`src/rtl/operand_fetch.sv`:
```
// ---------------------------------------------------------------------------
// operand_fetch
//
// Operand-fetch stage placed directly upstream of the register file. Decoded
// instructions arrive over a valid/ready handshake and enter slot A while the
// register-file reads are in flight. They then move to slot B, the output
// register, with both operands resolved. Operands are merged with the
// writeback port, which is snooped both live and one cycle delayed.
//
// Ports:
//   clk, rst                   clock (rising edge), asynchronous active-high reset
//   in_valid / in_ready        upstream handshake
//   in_rs1, in_rs2             source register indices
//   in_rd, in_tag              payload carried through unchanged
//   rf_rs1_addr, rf_rs2_addr   register-file read addresses (combinational)
//   rf_rs1_data, rf_rs2_data   register-file read data, one cycle after address
//   wb_addr, wb_data, wb_wren  snooped writeback port
//   flush                      synchronous kill of both slots
//   out_valid / out_ready      downstream handshake
//   out_rs1_val, out_rs2_val   resolved operands
//   out_rd, out_tag            carried payload
// ---------------------------------------------------------------------------
module operand_fetch #(
    parameter int unsigned DATA_WIDTH = 32,
    parameter int unsigned REG_NUM    = 32,
    parameter int unsigned TAG_WIDTH  = 8,
    localparam int unsigned AW        = $clog2(REG_NUM)
) (
    input  logic                  clk,
    input  logic                  rst,

    input  logic                  in_valid,
    output logic                  in_ready,
    input  logic [AW-1:0]         in_rs1,
    input  logic [AW-1:0]         in_rs2,
    input  logic [AW-1:0]         in_rd,
    input  logic [TAG_WIDTH-1:0]  in_tag,

    output logic [AW-1:0]         rf_rs1_addr,
    input  logic [DATA_WIDTH-1:0] rf_rs1_data,
    output logic [AW-1:0]         rf_rs2_addr,
    input  logic [DATA_WIDTH-1:0] rf_rs2_data,

    input  logic [AW-1:0]         wb_addr,
    input  logic [DATA_WIDTH-1:0] wb_data,
    input  logic                  wb_wren,

    input  logic                  flush,

    output logic                  out_valid,
    input  logic                  out_ready,
    output logic [DATA_WIDTH-1:0] out_rs1_val,
    output logic [DATA_WIDTH-1:0] out_rs2_val,
    output logic [AW-1:0]         out_rd,
    output logic [TAG_WIDTH-1:0]  out_tag
);

    // Slot A: instruction whose register-file reads are in flight.
    logic                  a_valid;
    logic [AW-1:0]         a_rs1;
    logic [AW-1:0]         a_rs2;
    logic [AW-1:0]         a_rd;
    logic [TAG_WIDTH-1:0]  a_tag;

    // Source indices of the instruction held in slot B, for held-operand bypass.
    logic [AW-1:0]         b_rs1;
    logic [AW-1:0]         b_rs2;

    // Writeback seen on the previous cycle. The registered read issued in
    // that cycle returned the pre-write value, so this covers the gap.
    logic                  lw_valid;
    logic [AW-1:0]         lw_addr;
    logic [DATA_WIDTH-1:0] lw_data;

    logic                  b_free;
    logic                  a_move;
    logic                  accept;
    logic [DATA_WIDTH-1:0] op1;
    logic [DATA_WIDTH-1:0] op2;
    logic                  hold_upd1;
    logic                  hold_upd2;

    assign b_free   = !out_valid || out_ready;
    assign a_move   = a_valid && b_free;
    assign in_ready = !a_valid || b_free;
    assign accept   = in_valid && in_ready;

    // A stalled slot A re-reads its own sources so rf data stays current.
    assign rf_rs1_addr = in_ready ? in_rs1 : a_rs1;
    assign rf_rs2_addr = in_ready ? in_rs2 : a_rs2;

    // Operand resolution for slot A: x0, live writeback, last writeback, rf.
    always_comb begin
        op1 = rf_rs1_data;
        if (a_rs1 == '0) begin
            op1 = '0;
        end else if (wb_wren && (wb_addr == a_rs1)) begin
            op1 = wb_data;
        end else if (lw_valid && (lw_addr == a_rs1)) begin
            op1 = lw_data;
        end
    end

    always_comb begin
        op2 = rf_rs2_data;
        if (a_rs2 == '0) begin
            op2 = '0;
        end else if (wb_wren && (wb_addr == a_rs2)) begin
            op2 = wb_data;
        end else if (lw_valid && (lw_addr == a_rs2)) begin
            op2 = lw_data;
        end
    end

    // A held output must track writes to its sources so it is never stale.
    assign hold_upd1 = wb_wren && (wb_addr == b_rs1) && (b_rs1 != '0);
    assign hold_upd2 = wb_wren && (wb_addr == b_rs2) && (b_rs2 != '0);

    always_ff @(posedge clk or posedge rst) begin
        if (rst) begin
            a_valid     <= 1'b0;
            a_rs1       <= '0;
            a_rs2       <= '0;
            a_rd        <= '0;
            a_tag       <= '0;
            b_rs1       <= '0;
            b_rs2       <= '0;
            lw_valid    <= 1'b0;
            lw_addr     <= '0;
            lw_data     <= '0;
            out_valid   <= 1'b0;
            out_rs1_val <= '0;
            out_rs2_val <= '0;
            out_rd      <= '0;
            out_tag     <= '0;
        end else begin
            lw_valid <= wb_wren;
            lw_addr  <= wb_addr;
            lw_data  <= wb_data;

            if (flush) begin
                // Both slots die; an input accepted this cycle is dropped too.
                a_valid   <= 1'b0;
                out_valid <= 1'b0;
            end else begin
                if (a_move) begin
                    out_valid   <= 1'b1;
                    out_rs1_val <= op1;
                    out_rs2_val <= op2;
                    out_rd      <= a_rd;
                    out_tag     <= a_tag;
                    b_rs1       <= a_rs1;
                    b_rs2       <= a_rs2;
                end else if (out_ready) begin
                    out_valid <= 1'b0;
                end else if (out_valid) begin
                    if (hold_upd1) begin
                        out_rs1_val <= wb_data;
                    end
                    if (hold_upd2) begin
                        out_rs2_val <= wb_data;
                    end
                end

                if (accept) begin
                    a_valid <= 1'b1;
                    a_rs1   <= in_rs1;
                    a_rs2   <= in_rs2;
                    a_rd    <= in_rd;
                    a_tag   <= in_tag;
                end else if (a_move) begin
                    a_valid <= 1'b0;
                end
            end
        end
    end

endmodule

```
`config.mk`:
```
export PLATFORM = ihp-sg13g2
export DESIGN_NAME = operand_fetch
export DESIGN_NICKNAME = d
export VERILOG_FILES = /design/src/rtl/operand_fetch.sv
export SDC_FILE = /design/constraint.sdc
export NUM_CORES = 1
export LEC_CHECK = 0
export BUFFER_PORTS_ARGS = -buffer_cell sg13g2_buf_1
export CAP_MARGIN = 30
export CORE_AREA = 25 25 198 201
export CTS_CLUSTER_DIAMETER = 120
export DETAILED_ROUTE_END_ITERATION = 7
export DIE_AREA = 0 0 223 226
export GPL_TIMING_DRIVEN = 0
export PLACE_DENSITY_LB_ADDON = 0.25
export SETUP_SLACK_MARGIN = 0.2
export SLEW_MARGIN = 5
export SYNTH_ARGS = -nofsm -noshare
export SYNTH_HDL_FRONTEND = slang
export SYNTH_SLANG_ARGS = --single-unit
```
`constraint.sdc`:
```
create_clock -name clk -period 7.3 [get_ports clk]
set_input_delay 1.46 -clock clk [delete_from_list [all_inputs] [get_ports clk]]
set_output_delay 1.46 -clock clk [all_outputs]
set_load 0.03 [all_outputs]
```
# Yosys cells after proc, flatten, opt, wreduce, memory -nomap -nowiden
# Index checks and enable logic that the tools add are counted.
[word_totals]
latchBits = 0
inputBits = 130
register_bits = 150
elab_cells = 72
ramBits = 0
output_inout_bits = 89
rom_bits = 0
memories = 0
[op_classes]
muxes = 22
bitwise = 1
shift = 0
reduce_logical = 27
n_eq_ne = 7
n_lt_le_gt_ge = 0
add_sub_neg = 0
multipliers = 0
div_mod_pow = 0
[ops]
columns = ["operator", "n"]
rows = [
  ["2-to-1 mux 32 bit", 14],
  ["== test 5 bit", 6],
  ["logical AND 1 bit", 10],
  ["zero test 5 bit", 2],
  ["2-to-1 mux 5 bit", 2],
  ["nonzero test 5 bit", 2],
  ["AND reduction 4 bit", 2],
  ["2-to-1 mux 1 bit", 6],
  ["nonzero test 2 bit", 3],
  ["nonzero test 3 bit", 2],
  ["AND reduction 2 bit", 2],
  ["zero test 1 bit", 2],
  ["logical OR 1 bit", 2],
  ["inequality test 2 x 1 -> 1 bit (second input constant)", 1],
  ["inverter 1 bit", 1],
]

# Depth between registers and ports, before layout
# Gate-level depths: netlist (run 1).
[depth]
depth_word = 7
mapped_depth = 9
depth_no_buf = 6

# Worst setup path after synthesis (run 1)
# OpenSTA, ideal clock, no wires.
[synth_timing]
path_type = "input port to output port"
start = "in out_ready"
end = "out rf_rs1_addr[0]"
path_buffers = 2
stages = 5
required_ps = 5840
arrival_time_ps = 2334
setup_slack_ps = 3506
cell_sequence = "nand2b_1 -> or2_1 -> buf_2 -> buf_1 -> o21ai_1"
[synth_between]
elab_chain_cells = 3
[synth_lines]
columns = ["item", "line_no", "text"]
rows = [
  ["start, declared", "51", "input logic out_ready,"],
  ["logical OR 1 bit", "83", "assign b_free = !out_valid || out_ready;"],
  ["logical OR 1 bit", "85", "assign in_ready = !a_valid || b_free;"],
  ["via in_ready", "33", "output logic in_ready,"],
  ["2-to-1 mux 5 bit", "89", "assign rf_rs1_addr = in_ready ? in_rs1 : a_rs1;"],
  ["end, declared", "39", "output logic [AW-1:0] rf_rs1_addr,"],
]
# The timed path passes the listed nets, and every way through them passes these cells.

# Final worst setup path (run 1)
[layout_timing]
start = "in out_ready"
end = "out rf_rs1_addr[3]"
[layout_between]
elab_chain_cells = 3
[layout_lines]
columns = ["item", "line_no"]
rows = [
  ["logical OR 1 bit", "83"],
  ["logical OR 1 bit", "85"],
  ["2-to-1 mux 5 bit", "89"],
]
# No other way between the ends.

==> impl_metrics.csv, run 1 <==
group,metric,value,unit
status,status,"finished with violations",
status,violations,"max-fanout violations",
clock_tree,cts_tree,"built",
timing,slew_viol_final,0,
placed_design,place.gp.congestion,0.548,
timing,drv_fanout,1,
global_routing,grtUsageTotal,10.9,%
setup_path,end_kind,"output pin",
global_routing,grt_first_pass_wirelength,61000,µm
global_routing,grt_pass1_vias,7963,
cells_and_area,drive_gt1_share,9.57,%
timing,fin_crit_sh,55.8,%
synthesis,synth.area.mux_share,6.40,%
timing,rsz0062_at_grt,"false",
synthesis,synth_simple_gate_area_share,13.2,%
routing,firstDrtPassIters,4,
floorplanning,start_util,50.4,%
clock_tree,cts_setup_buffers,0,
timing,finalHoldViolations,0,
timing,fin_skew,0.00942,ns
synthesis,syn_inst,850,
synthesis,syn-cell-area,15100,µm²
floorplanning,n_tap_cell,0,
routing,avgViaCountPerCell,6.36,
floorplanning,die-width,223,µm
timing,worst_slew_pin_slew,0.372,ns
clock_tree,cts_buffers,49,
setup_path,cp-start-kind,"input pin",
clock_tree,cts.htree.levels,5,
clock_tree,cts_hold_buf,0,
floorplanning,core,30000,µm²
timing,fmax,245,MHz
placed_design,portBuffers,217,
clock_tree,cts-root-buf,"buf_8",
synthesis,syn_area_per_cell,17.7,µm²
clock_tree,clock_sinks,150,
global_routing,antenna_found_initial,0,
timing,finalSetupTns,0,ns
routing,drt_iter0_drc,520,
synthesis,ys_seq_area_share,48.7,%
setup_path,crit_type,"in -> out",
cells_and_area,area_growth,24.9,%
setup_path,critPathLaunch,"out_ready",
cells_and_area,seq_area,7350,µm²
synthesis,synth_compound_area_share,17.4,%
setup_path,cp.required,5.84,ns
cells_and_area,diodes,0,
power,p_leak,828,nW
timing,relSlewSlack,85.2,%
worst_hold_path,hp-start,"out_rs1_val[25]",
clock_tree,clockBufferDepth,3,
synthesis,synth_comb_area_leader,"compound AO/OA/AOI/OAI gates",
worst_hold_path,hp-class,"reg -> reg",
synthesis,yosys_warnings,1,
setup_path,cp_data_arrival_time,2.61,ns
timing,period_needed,4.07,ns
routing,vias,7707,
power,irDropWorstVdd,2370,µV
floorplanning,ios,219,
setup_path,max_stage_delay,0.28,ns
placed_design,dpl.hpwl,32900,µm
global_routing,grt_max_degree,17,
floorplanning,fp-row-count,46,
cells_and_area,fill_cells,1554,
routing,wl,42200,µm
run,max-cap-violations,0,
clock_tree,clkLatencyLatePin,0.37,ns
routing,wire_per_inst,34.8,µm
synthesis,ys_ff_latch,150,
synthesis,synth_xor_xnor_area_share,2.69,%
setup_path,path_cells,"buf_1 > nand2b_1 > or2_1 > buf_2 > buf_1 > buf_1 > mux2_1 > buf_1",
clock_tree,ctsResizeCount,0,
floorplanning,die_y,226,µm
routing,drc,0,
synthesis,yosysUniqueCellTypes,34,
floorplanning,die_area,50400,µm²
clock_tree,clk_pin_slew,0.03,ns
synthesis,synth_nets,980,
setup_path,crit_path_frequent_cell,"buf_1",
routing,final_antenna_net_count,0,
setup_path,crit_fanout,8,
cells_and_area,multi_input_area,5990,µm²
setup_path,r2r_setup_slack,5.54,ns
cells_and_area,final_util,62.9,%
setup_path,cpMaxStageDelayCell,"buf_1",
global_routing,grt_overflow,0,
cells_and_area,nets,1334,
timing,setup_viol,0,
setup_path,r2r-start,"a_rs2[1]",
power,power_density,145,nW/µm²
[cells by family after synthesis]
family | count (synthesis)
AO/OA/AOI/OAI | 237
AND/OR/NAND/NOR | 225
buffers and inverters | 157
flip-flops | 150
multiplexers | 53
XOR/XNOR | 28
[where the power goes]
part / total, mW / internal [mW] / switching (mW)
registers: 1.32 / 1.28 / 0.0461
clock network: 0.957 / 0.653 / 0.302
logic: 0.449 / 0.176 / 0.273
total: 2.73 / 2.10 / 0.621
[per-stage QoR]
| step | instances | setup slack (ns) | hold WS, ns | total power, mW | area [µm²] |
|---|---|---|---|---|---|
| final | 1212 | 3.23 | 0.292 | 2.73 | 18800 |
| after global routing | 1212 | 3.14 | 0.305 | 2.82 | 18800 |
| after CTS | 1212 | 3.22 | 0.294 | 2.73 | 18800 |
| after detailed placement | 1153 | 3.23 | 0.285 | 1.78 | 17300 |
| after floorplan | 850 | 3.08 | 0.292 | 1.63 | 15100 |
| after global placement | 1067 | 1.97 | 0.282 | 1.77 | 16700 |
[cells in the mapped netlist, drive strengths merged]
library cell | n | area share [%]
or2 | 66 | 4.0
nor2 | 65 | 3.2
dlygate4sd1 | 2 | 0.19
nor2b | 2 | 0.12
a22oi | 64 | 4.6
buf | 81 | 8.7
or4 | 2 | 0.19
a221oi | 64 | 6.2
inv | 73 | 2.6
nand3b | 1 | 0.084
and2 | 36 | 2.2
dfrbpq | 150 | 49
nand2 | 7 | 0.38
dlygate4sd2 | 1 | 0.096
xor2 | 19 | 1.8
o21ai | 102 | 6.1
nand3 | 2 | 0.12
nand2b | 32 | 1.9
and4 | 2 | 0.22
nor4 | 6 | 0.51
nor3 | 4 | 0.34
mux2 | 53 | 6.4
a21oi | 7 | 0.49
xnor2 | 9 | 0.87
[registers in the layout, summed over array words and instances, names as in the netlist]
signal,cells
out_rs1_val,32
a_tag,8
lw_addr,5
a_rd,5
out_tag,8
a_rs2,5
a_rs1,5
out_rs2_val,32
b_rs2,5
out_rd,5
b_rs1,5
lw_valid,1
lw_data,32
out_valid,1
a_valid,1
[final timing paths]
kind / depth (start not counted) / end
worst max register to register: 8 / out_rs2_val[23]
max in group asynchronous: 6 / out_tag[2]
worst min-delay path: 2 / out_rs1_val[25]
worst max-delay path: 8 / rf_rs1_addr[3]
worst min register to register: 2 / out_rs1_val[25]
min in group asynchronous: 4 / b_rs2[2]
[layout make-up]
| cell class | count | share of cell area [%] |
|---|---|---|
| multi-input combinational | 543 | 31.8 |
| buffer | 84 | 7.16 |
| inverter | 73 | 2.11 |
| clock inverter | 10 | 0.289 |
| timing repair buffer | 303 | 11.7 |
| sequential | 150 | 39.0 |
| clock buffer | 49 | 7.98 |
[layer usage]
metal | GRT usage [%] | wire, µm | part of all wire [%]
Metal3 | 17.9 | 19500 | 46
Metal4 | 0.976 | 2710 | 6.4
Metal5 | 0 | 0 | 0
Metal2 | 25.6 | 20000 | 47
[cell usage in the layout (no fill, tap or decap), drive strengths merged, types with 19 or more instances in the layout]
cell type	netlist	layout
mux2	53	53
nor2	65	65
inv	73	83
dfrbpq	150	150
o21ai	102	102
and2	36	36
xor2	19	19
or2	66	66
a22oi	64	64
buf	81	433
nand2b	32	32
a221oi	64	64
[critical path: cells and delay by family]
family / cells / cell delay (ns)
AND/OR/NAND/NOR: 2 / 0.17
multiplexers: 1 / 0.22
buffers and inverters: 5 / 0.77
(Power assumes the default switching activity.)
==> run 2, diff against run 1 <==
Settings changed: CORE_AREA 25 25 198 201 to 25 25 200 203, DIE_AREA 0 0 223 226 to 0 0 225 228.
Clock period 7.3 ns to 3.4 ns, I/O delays scaled along.
==> run 2 against run 1 <==
The run still ends with max-fanout violations unresolved. Register-to-register slack lost 3.9 ns. Clock skew shrank 0.0029 ns. Clock power grew 110%. Critical path depth is the same. Global-route usage shrank 0.13 points. Non-clock buffer count grew 1. Count of clock-buffer cells in the layout is the same. Power grew 110%. Largest cell class unchanged. Largest power group unchanged.
==> impl_metrics.csv, run 2 (same netlist as run 1, synthesis figures left out) <==
group,metric,value,unit
global_routing,metal2_usage,25.4,%
setup_path,reg2reg_to,"out_rs1_val[25]",
setup_path,critPathLaunch,"out_ready",
power,irDropWorstVdd,4800,µV
global_routing,grt_pass1_vias,8053,
routing,wire_per_inst,34.7,µm
clock_tree,clk_pin_slew,0.03,ns
setup_path,cp_data_arrival_time,1.85,ns
status,violations,"max-fanout violations",
timing,slew_viol_final,0,
routing,final_antenna_net_count,0,
routing,avgViaCountPerCell,6.30,
clock_tree,cts_buffers,49,
power,swShare,22.7,%
timing,worst_slew_pin_slew,0.369,ns
timing,rsz0062_at_grt,"false",
global_routing,antenna_found_initial,0,
cells_and_area,top_regs,"lw_data: 32 flops, out_rs1_val: 32 flops, out_rs2_val: 32 flops",
clock_tree,cts-root-buf,"buf_8",
clock_tree,clock_sinks,150,
global_routing,top_usage_layer,"Metal2",
clock_tree,clockBufferDepth,3,
routing,wl_metal3,19300,µm
cells_and_area,drive_gt1_share,9.65,%
clock_tree,cts_tree,"built",
setup_path,rr_worst_depth,9,
power,switchingPower,1.33,mW
floorplanning,die-width,225,µm
setup_path,r2r_setup_slack,1.67,ns
setup_path,crit_end,"rf_rs1_addr[3]",
cells_and_area,nets,1335,
routing,wl_metal2,20300,µm
timing,finalSetupTns,0,ns
routing,drt_iter0_drc,584,
power,power_density,310,nW/µm²
worst_hold_path,hp-class,"reg -> reg",
clock_tree,clkLatencyLatePin,0.37,ns
routing,wl,42100,µm
floorplanning,fp-row-count,46,
routing,drc,0,
global_routing,metal3_usage,17.6,%
floorplanning,die_area,51300,µm²
cells_and_area,area_growth,25.0,%
timing,fin_skew,0.00655,ns
run,max-cap-violations,0,
power,p_int,4.52,mW
placed_design,place.gp.congestion,0.574,
global_routing,grt_first_pass_wirelength,61700,µm
timing,setup_viol,0,
setup_path,cp-start-kind,"input pin",
global_routing,metal4_usage,1.01,%
clock_tree,cts.htree.levels,5,
timing,drv_fanout,1,
clock_tree,cts_hold_buf,0,
setup_path,crit_fanout,8,
timing,relSlewSlack,85.3,%
power,seqPwrFrac,48.4,%
cells_and_area,layout_common_cells,"buf_1 (332), dfrbpq_1 (150), o21ai_1 (102), inv_1 (82), or2_1 (66)",
global_routing,grt_max_degree,17,
global_routing,grtUsageTotal,10.8,%
clock_tree,cts_setup_buffers,0,
floorplanning,ios,219,
routing,firstDrtPassIters,4,
cells_and_area,diodes,0,
power,p_clk_share,35.0,%
timing,finalHoldViolations,0,
cells_and_area,layout_commonest_cell,"buf_1",
placed_design,dpl.hpwl,32900,µm
floorplanning,start_util,49.8,%
placed_design,portBuffers,217,
routing,metal4_length,2500,µm
floorplanning,n_tap_cell,0,
setup_path,end_kind,"output pin",
setup_path,crit_type,"in -> out",
setup_path,cp.required,2.72,ns
setup_path,r2r-start,"a_rs1[4]",
timing,fmax,395,MHz
floorplanning,die_y,228,µm
floorplanning,core,30300,µm²
power,p_leak,852,nW
timing,fin_crit_sh,74.4,%
global_routing,grt_overflow,0,
power,p_comb_share,16.5,%
routing,vias,7638,
power,p_total,5.85,mW
worst_hold_path,hp-start,"out_rs2_val[26]",
timing,period_needed,2.53,ns
clock_tree,ctsResizeCount,0,
status,status,"finished with violations",
[run 2: metrics by stage]
step           hold slack [ns]  setup WS (ns)  instances  cell area (µm²)  util (%)
2_1_floorplan            0.292           1.17        850            15100         -
3_3_place_gp             0.282          0.556       1067            16700      55.0
3_5_place_dp             0.286          0.842       1154            17300      57.1
4_1_cts                  0.294          0.837       1213            18900      62.2
5_1_grt                  0.310          0.766       1213            18900      62.2
6_report                 0.294          0.870       1213            18900      62.2
[run 2: metal layers]
| metal | share of wire (%) | vias up |
|---|---|---|
| Metal1 | - | 3799 |
| Metal2 | 48 | 3553 |
| Metal3 | 46 | 286 |
| Metal4 | 5.9 | 0 |
| Metal5 | 0 | - |
[run 2: cell type report]
| cell class | instances | area (µm²) |
|---|---|---|
| inverters | 73 | 399 |
| fillers | 1573 | 11400 |
| flip-flops and latches | 150 | 7350 |
| multi-input cells | 543 | 5990 |
| clock inverters | 10 | 54.4 |
| repair buffers | 304 | 2210 |
| plain buffers | 84 | 1350 |
| clock buffers | 49 | 1500 |
[run 2: how the worst min path moves through the flow]
stage	end	cells past startpoint	slack, ns
floorplan	b_rs1[4]	2	0.29
global placement	out_rs1_val[18]	2	0.28
detailed placement	out_rs1_val[26]	2	0.29
CTS	out_rs1_val[26]	2	0.29
global route	out_rs2_val[29]	2	0.31
finish	out_rs2_val[26]	2	0.29
[run 2: power by group through the flow]
stage / sequential, mW / combinational, mW / clock (mW)
6_report: 2.83 / 0.967 / 2.05
5_1_grt: 2.86 / 1.05 / 2.15
4_1_cts: 2.84 / 0.976 / 2.06
3_5_place_dp: 2.85 / 0.971 / 0
3_3_place_gp: 2.86 / 0.933 / 0
2_1_floorplan: 3.04 / 0.445 / 0
[run 2: critical path: stages]
cell,delay (ns)
buf_1,0.07
nand2b_1,0.12
or2_1,0.10
buf_2,0.12
buf_1,0.15
buf_1,0.25
mux2_1,0.21
buf_1,0.15
==> run 3, diff against run 2 <==
Settings changed: CORE_AREA 25 25 200 203 to 25 25 198 201, DIE_AREA 0 0 225 228 to 0 0 223 226.
Clock period 3.4 ns to 2.5 ns, I/O delays scaled along.
==> run 3 against run 2 <==
The run still ends with max-fanout violations unresolved. Routed wire length hardly changed. Die area shrank 1.8%. Non-clock buffer count decreased by 2. Worst setup slack got worse by 0.52 ns. First-iteration DRC count down 8.0%. Count of clock-buffer cells in the layout unchanged. Power up 36%. Critical path type unchanged. Critical endpoint unchanged. Largest cell class unchanged. Highest routed layer unchanged.
==> impl_metrics.csv, run 3 (same netlist as run 1, synthesis figures left out) <==
group,metric,value,unit
status,status,"finished with violations",
status,violations,"max-fanout violations",
power,irDropWorstVdd,3610,µV
routing,final_antenna_net_count,0,
clock_tree,cts_tree,"built",
routing,drc,0,
floorplanning,n_tap_cell,0,
clock_tree,cts_buffers,49,
clock_tree,clk_pin_slew,0.03,ns
worst_hold_path,hp-class,"in -> reg",
cells_and_area,drive_gt1_share,9.66,%
placed_design,place.gp.congestion,0.544,
floorplanning,start_util,50.4,%
cells_and_area,nets,1333,
global_routing,antenna_found_initial,0,
global_routing,grt_first_pass_wirelength,61800,µm
timing,fin_skew,0.0196,ns
clock_tree,cts_setup_buffers,0,
setup_path,end_kind,"output pin",
placed_design,portBuffers,217,
floorplanning,die_area,50400,µm²
floorplanning,ios,219,
cells_and_area,fin_area,18800,µm²
setup_path,path_cells,"buf_1 > nand2b_1 > or2_1 > buf_2 > buf_1 > buf_1 > mux2_1 > buf_1",
routing,firstDrtPassIters,5,
setup_path,crit_path_frequent_cell,"buf_1",
clock_tree,cts-root-buf,"buf_8",
routing,vias,7672,
setup_path,r2r-start,"a_rs2[1]",
setup_path,crit_fanout,8,
clock_tree,clock_sinks,150,
setup_path,crit_type,"in -> out",
run,max-cap-violations,0,
timing,finalHoldViolations,0,
cells_and_area,fill_cells,1535,
cells_and_area,top_regs,"lw_data: 32 flops, out_rs1_val: 32 flops, out_rs2_val: 32 flops",
clock_tree,cts_hold_buf,0,
power,p_leak,830,nW
timing,slew_viol_final,0,
global_routing,grt_overflow,0,
setup_path,reg2reg_to,"out_rs2_val[21]",
global_routing,grt_pass1_vias,8110,
timing,period_needed,2.15,ns
placed_design,dpl-instance-area,17300,µm²
power,power_density,422,nW/µm²
clock_tree,cts.htree.levels,5,
routing,avgViaCountPerCell,6.34,
cells_and_area,final_util,62.9,%
timing,fmax,466,MHz
floorplanning,core,30000,µm²
timing,fin_crit_sh,85.9,%
setup_path,cp-start-kind,"input pin",
clock_tree,clkLatencyLatePin,0.38,ns
clock_tree,ctsResizeCount,0,
cells_and_area,area_growth,24.9,%
routing,wire_per_inst,34.8,µm
setup_path,max_stage_delay,0.24,ns
setup_path,r2r_setup_slack,0.79,ns
timing,worst_slew_pin_slew,0.370,ns
routing,drt_iter0_drc,537,
setup_path,cp.required,2.00,ns
floorplanning,die-width,223,µm
timing,relSlewSlack,85.2,%
floorplanning,die_y,226,µm
global_routing,grtUsageTotal,11.0,%
clock_tree,clockBufferDepth,3,
setup_path,crit_end,"rf_rs1_addr[3]",
timing,setup_viol,0,
floorplanning,fp-row-count,46,
setup_path,critPathLaunch,"out_ready",
timing,drv_fanout,1,
cells_and_area,layout_commonest_cell,"buf_1",
global_routing,grt_max_degree,17,
setup_path,rr_worst_depth,8,
cells_and_area,layout_common_cells,"buf_1 (330), dfrbpq_1 (150), o21ai_1 (102), inv_1 (82), or2_1 (66)",
cells_and_area,diodes,0,
timing,rsz0062_at_grt,"false",
routing,wl,42100,µm
placed_design,dpl.hpwl,33000,µm
setup_path,cp_data_arrival_time,1.65,ns
setup_path,cpMaxStageDelayCell,"buf_1",
-- run 3: layout make-up --
cell class	count	area, µm²	share of cell area, %
inverters	73	399	2.12
plain buffers	84	1350	7.17
multi-input cells	543	5990	31.8
clock buffers	49	1500	7.98
clock inverters	10	54.4	0.289
flip-flops and latches	150	7350	39.0
repair buffers	302	2190	11.6
-- run 3: where the power goes --
group          internal, mW  switching [mW]
Combinational         0.513           0.791
Sequential             3.72           0.133
Clock                  1.91           0.883
-- run 3: how the worst min path moves through the flow --
| stage | cells past startpoint | slack [ns] | end | startpoint |
|---|---|---|---|---|
| 4_1_cts | 1 | 0.21 | lw_addr[1] | wb_addr[1] |
| 2_1_floorplan | 2 | 0.29 | b_rs1[4] | b_rs1[4] |
| 6_report | 1 | 0.22 | lw_addr[1] | wb_addr[1] |
| 5_1_grt | 1 | 0.16 | lw_addr[1] | wb_addr[1] |
| 3_5_place_dp | 2 | 0.29 | out_rs1_val[31] | out_rs1_val[31] |
| 3_3_place_gp | 2 | 0.28 | out_rs1_val[31] | out_rs1_val[31] |
-- run 3: per-stage QoR --
| stage | cells | total power [mW] | setup slack, ns | TNS (ns) | hold WS, ns |
|---|---|---|---|---|---|
| after detailed placement | 1152 | 5.20 | 0.349 | 0 | 0.286 |
| final | 1211 | 7.95 | 0.352 | 0 | 0.219 |
| after CTS | 1211 | 7.98 | 0.341 | 0 | 0.210 |
| after global routing | 1211 | 8.23 | 0.247 | 0 | 0.160 |
| after floorplan | 850 | 4.74 | 0.488 | 0 | 0.292 |
| after global placement | 1067 | 5.15 | -0.146 | -13.80 | 0.283 |
-- run 3: critical path: cells and delay by family --
| kind | cells | cell delay [ns] |
|---|---|---|
| simple gates | 2 | 0.20 |
| buf+inv | 5 | 0.72 |
| mux | 1 | 0.22 |
-- run 3: routing by layer --
layer   routed length [µm]  global-route usage, %  up-vias
Metal4                2260                  0.898        0
Metal3               19500                   18.1      273
Metal1                   -                      -     3795
Metal5                   0                      0        -
Metal2               20400                   26.1     3604
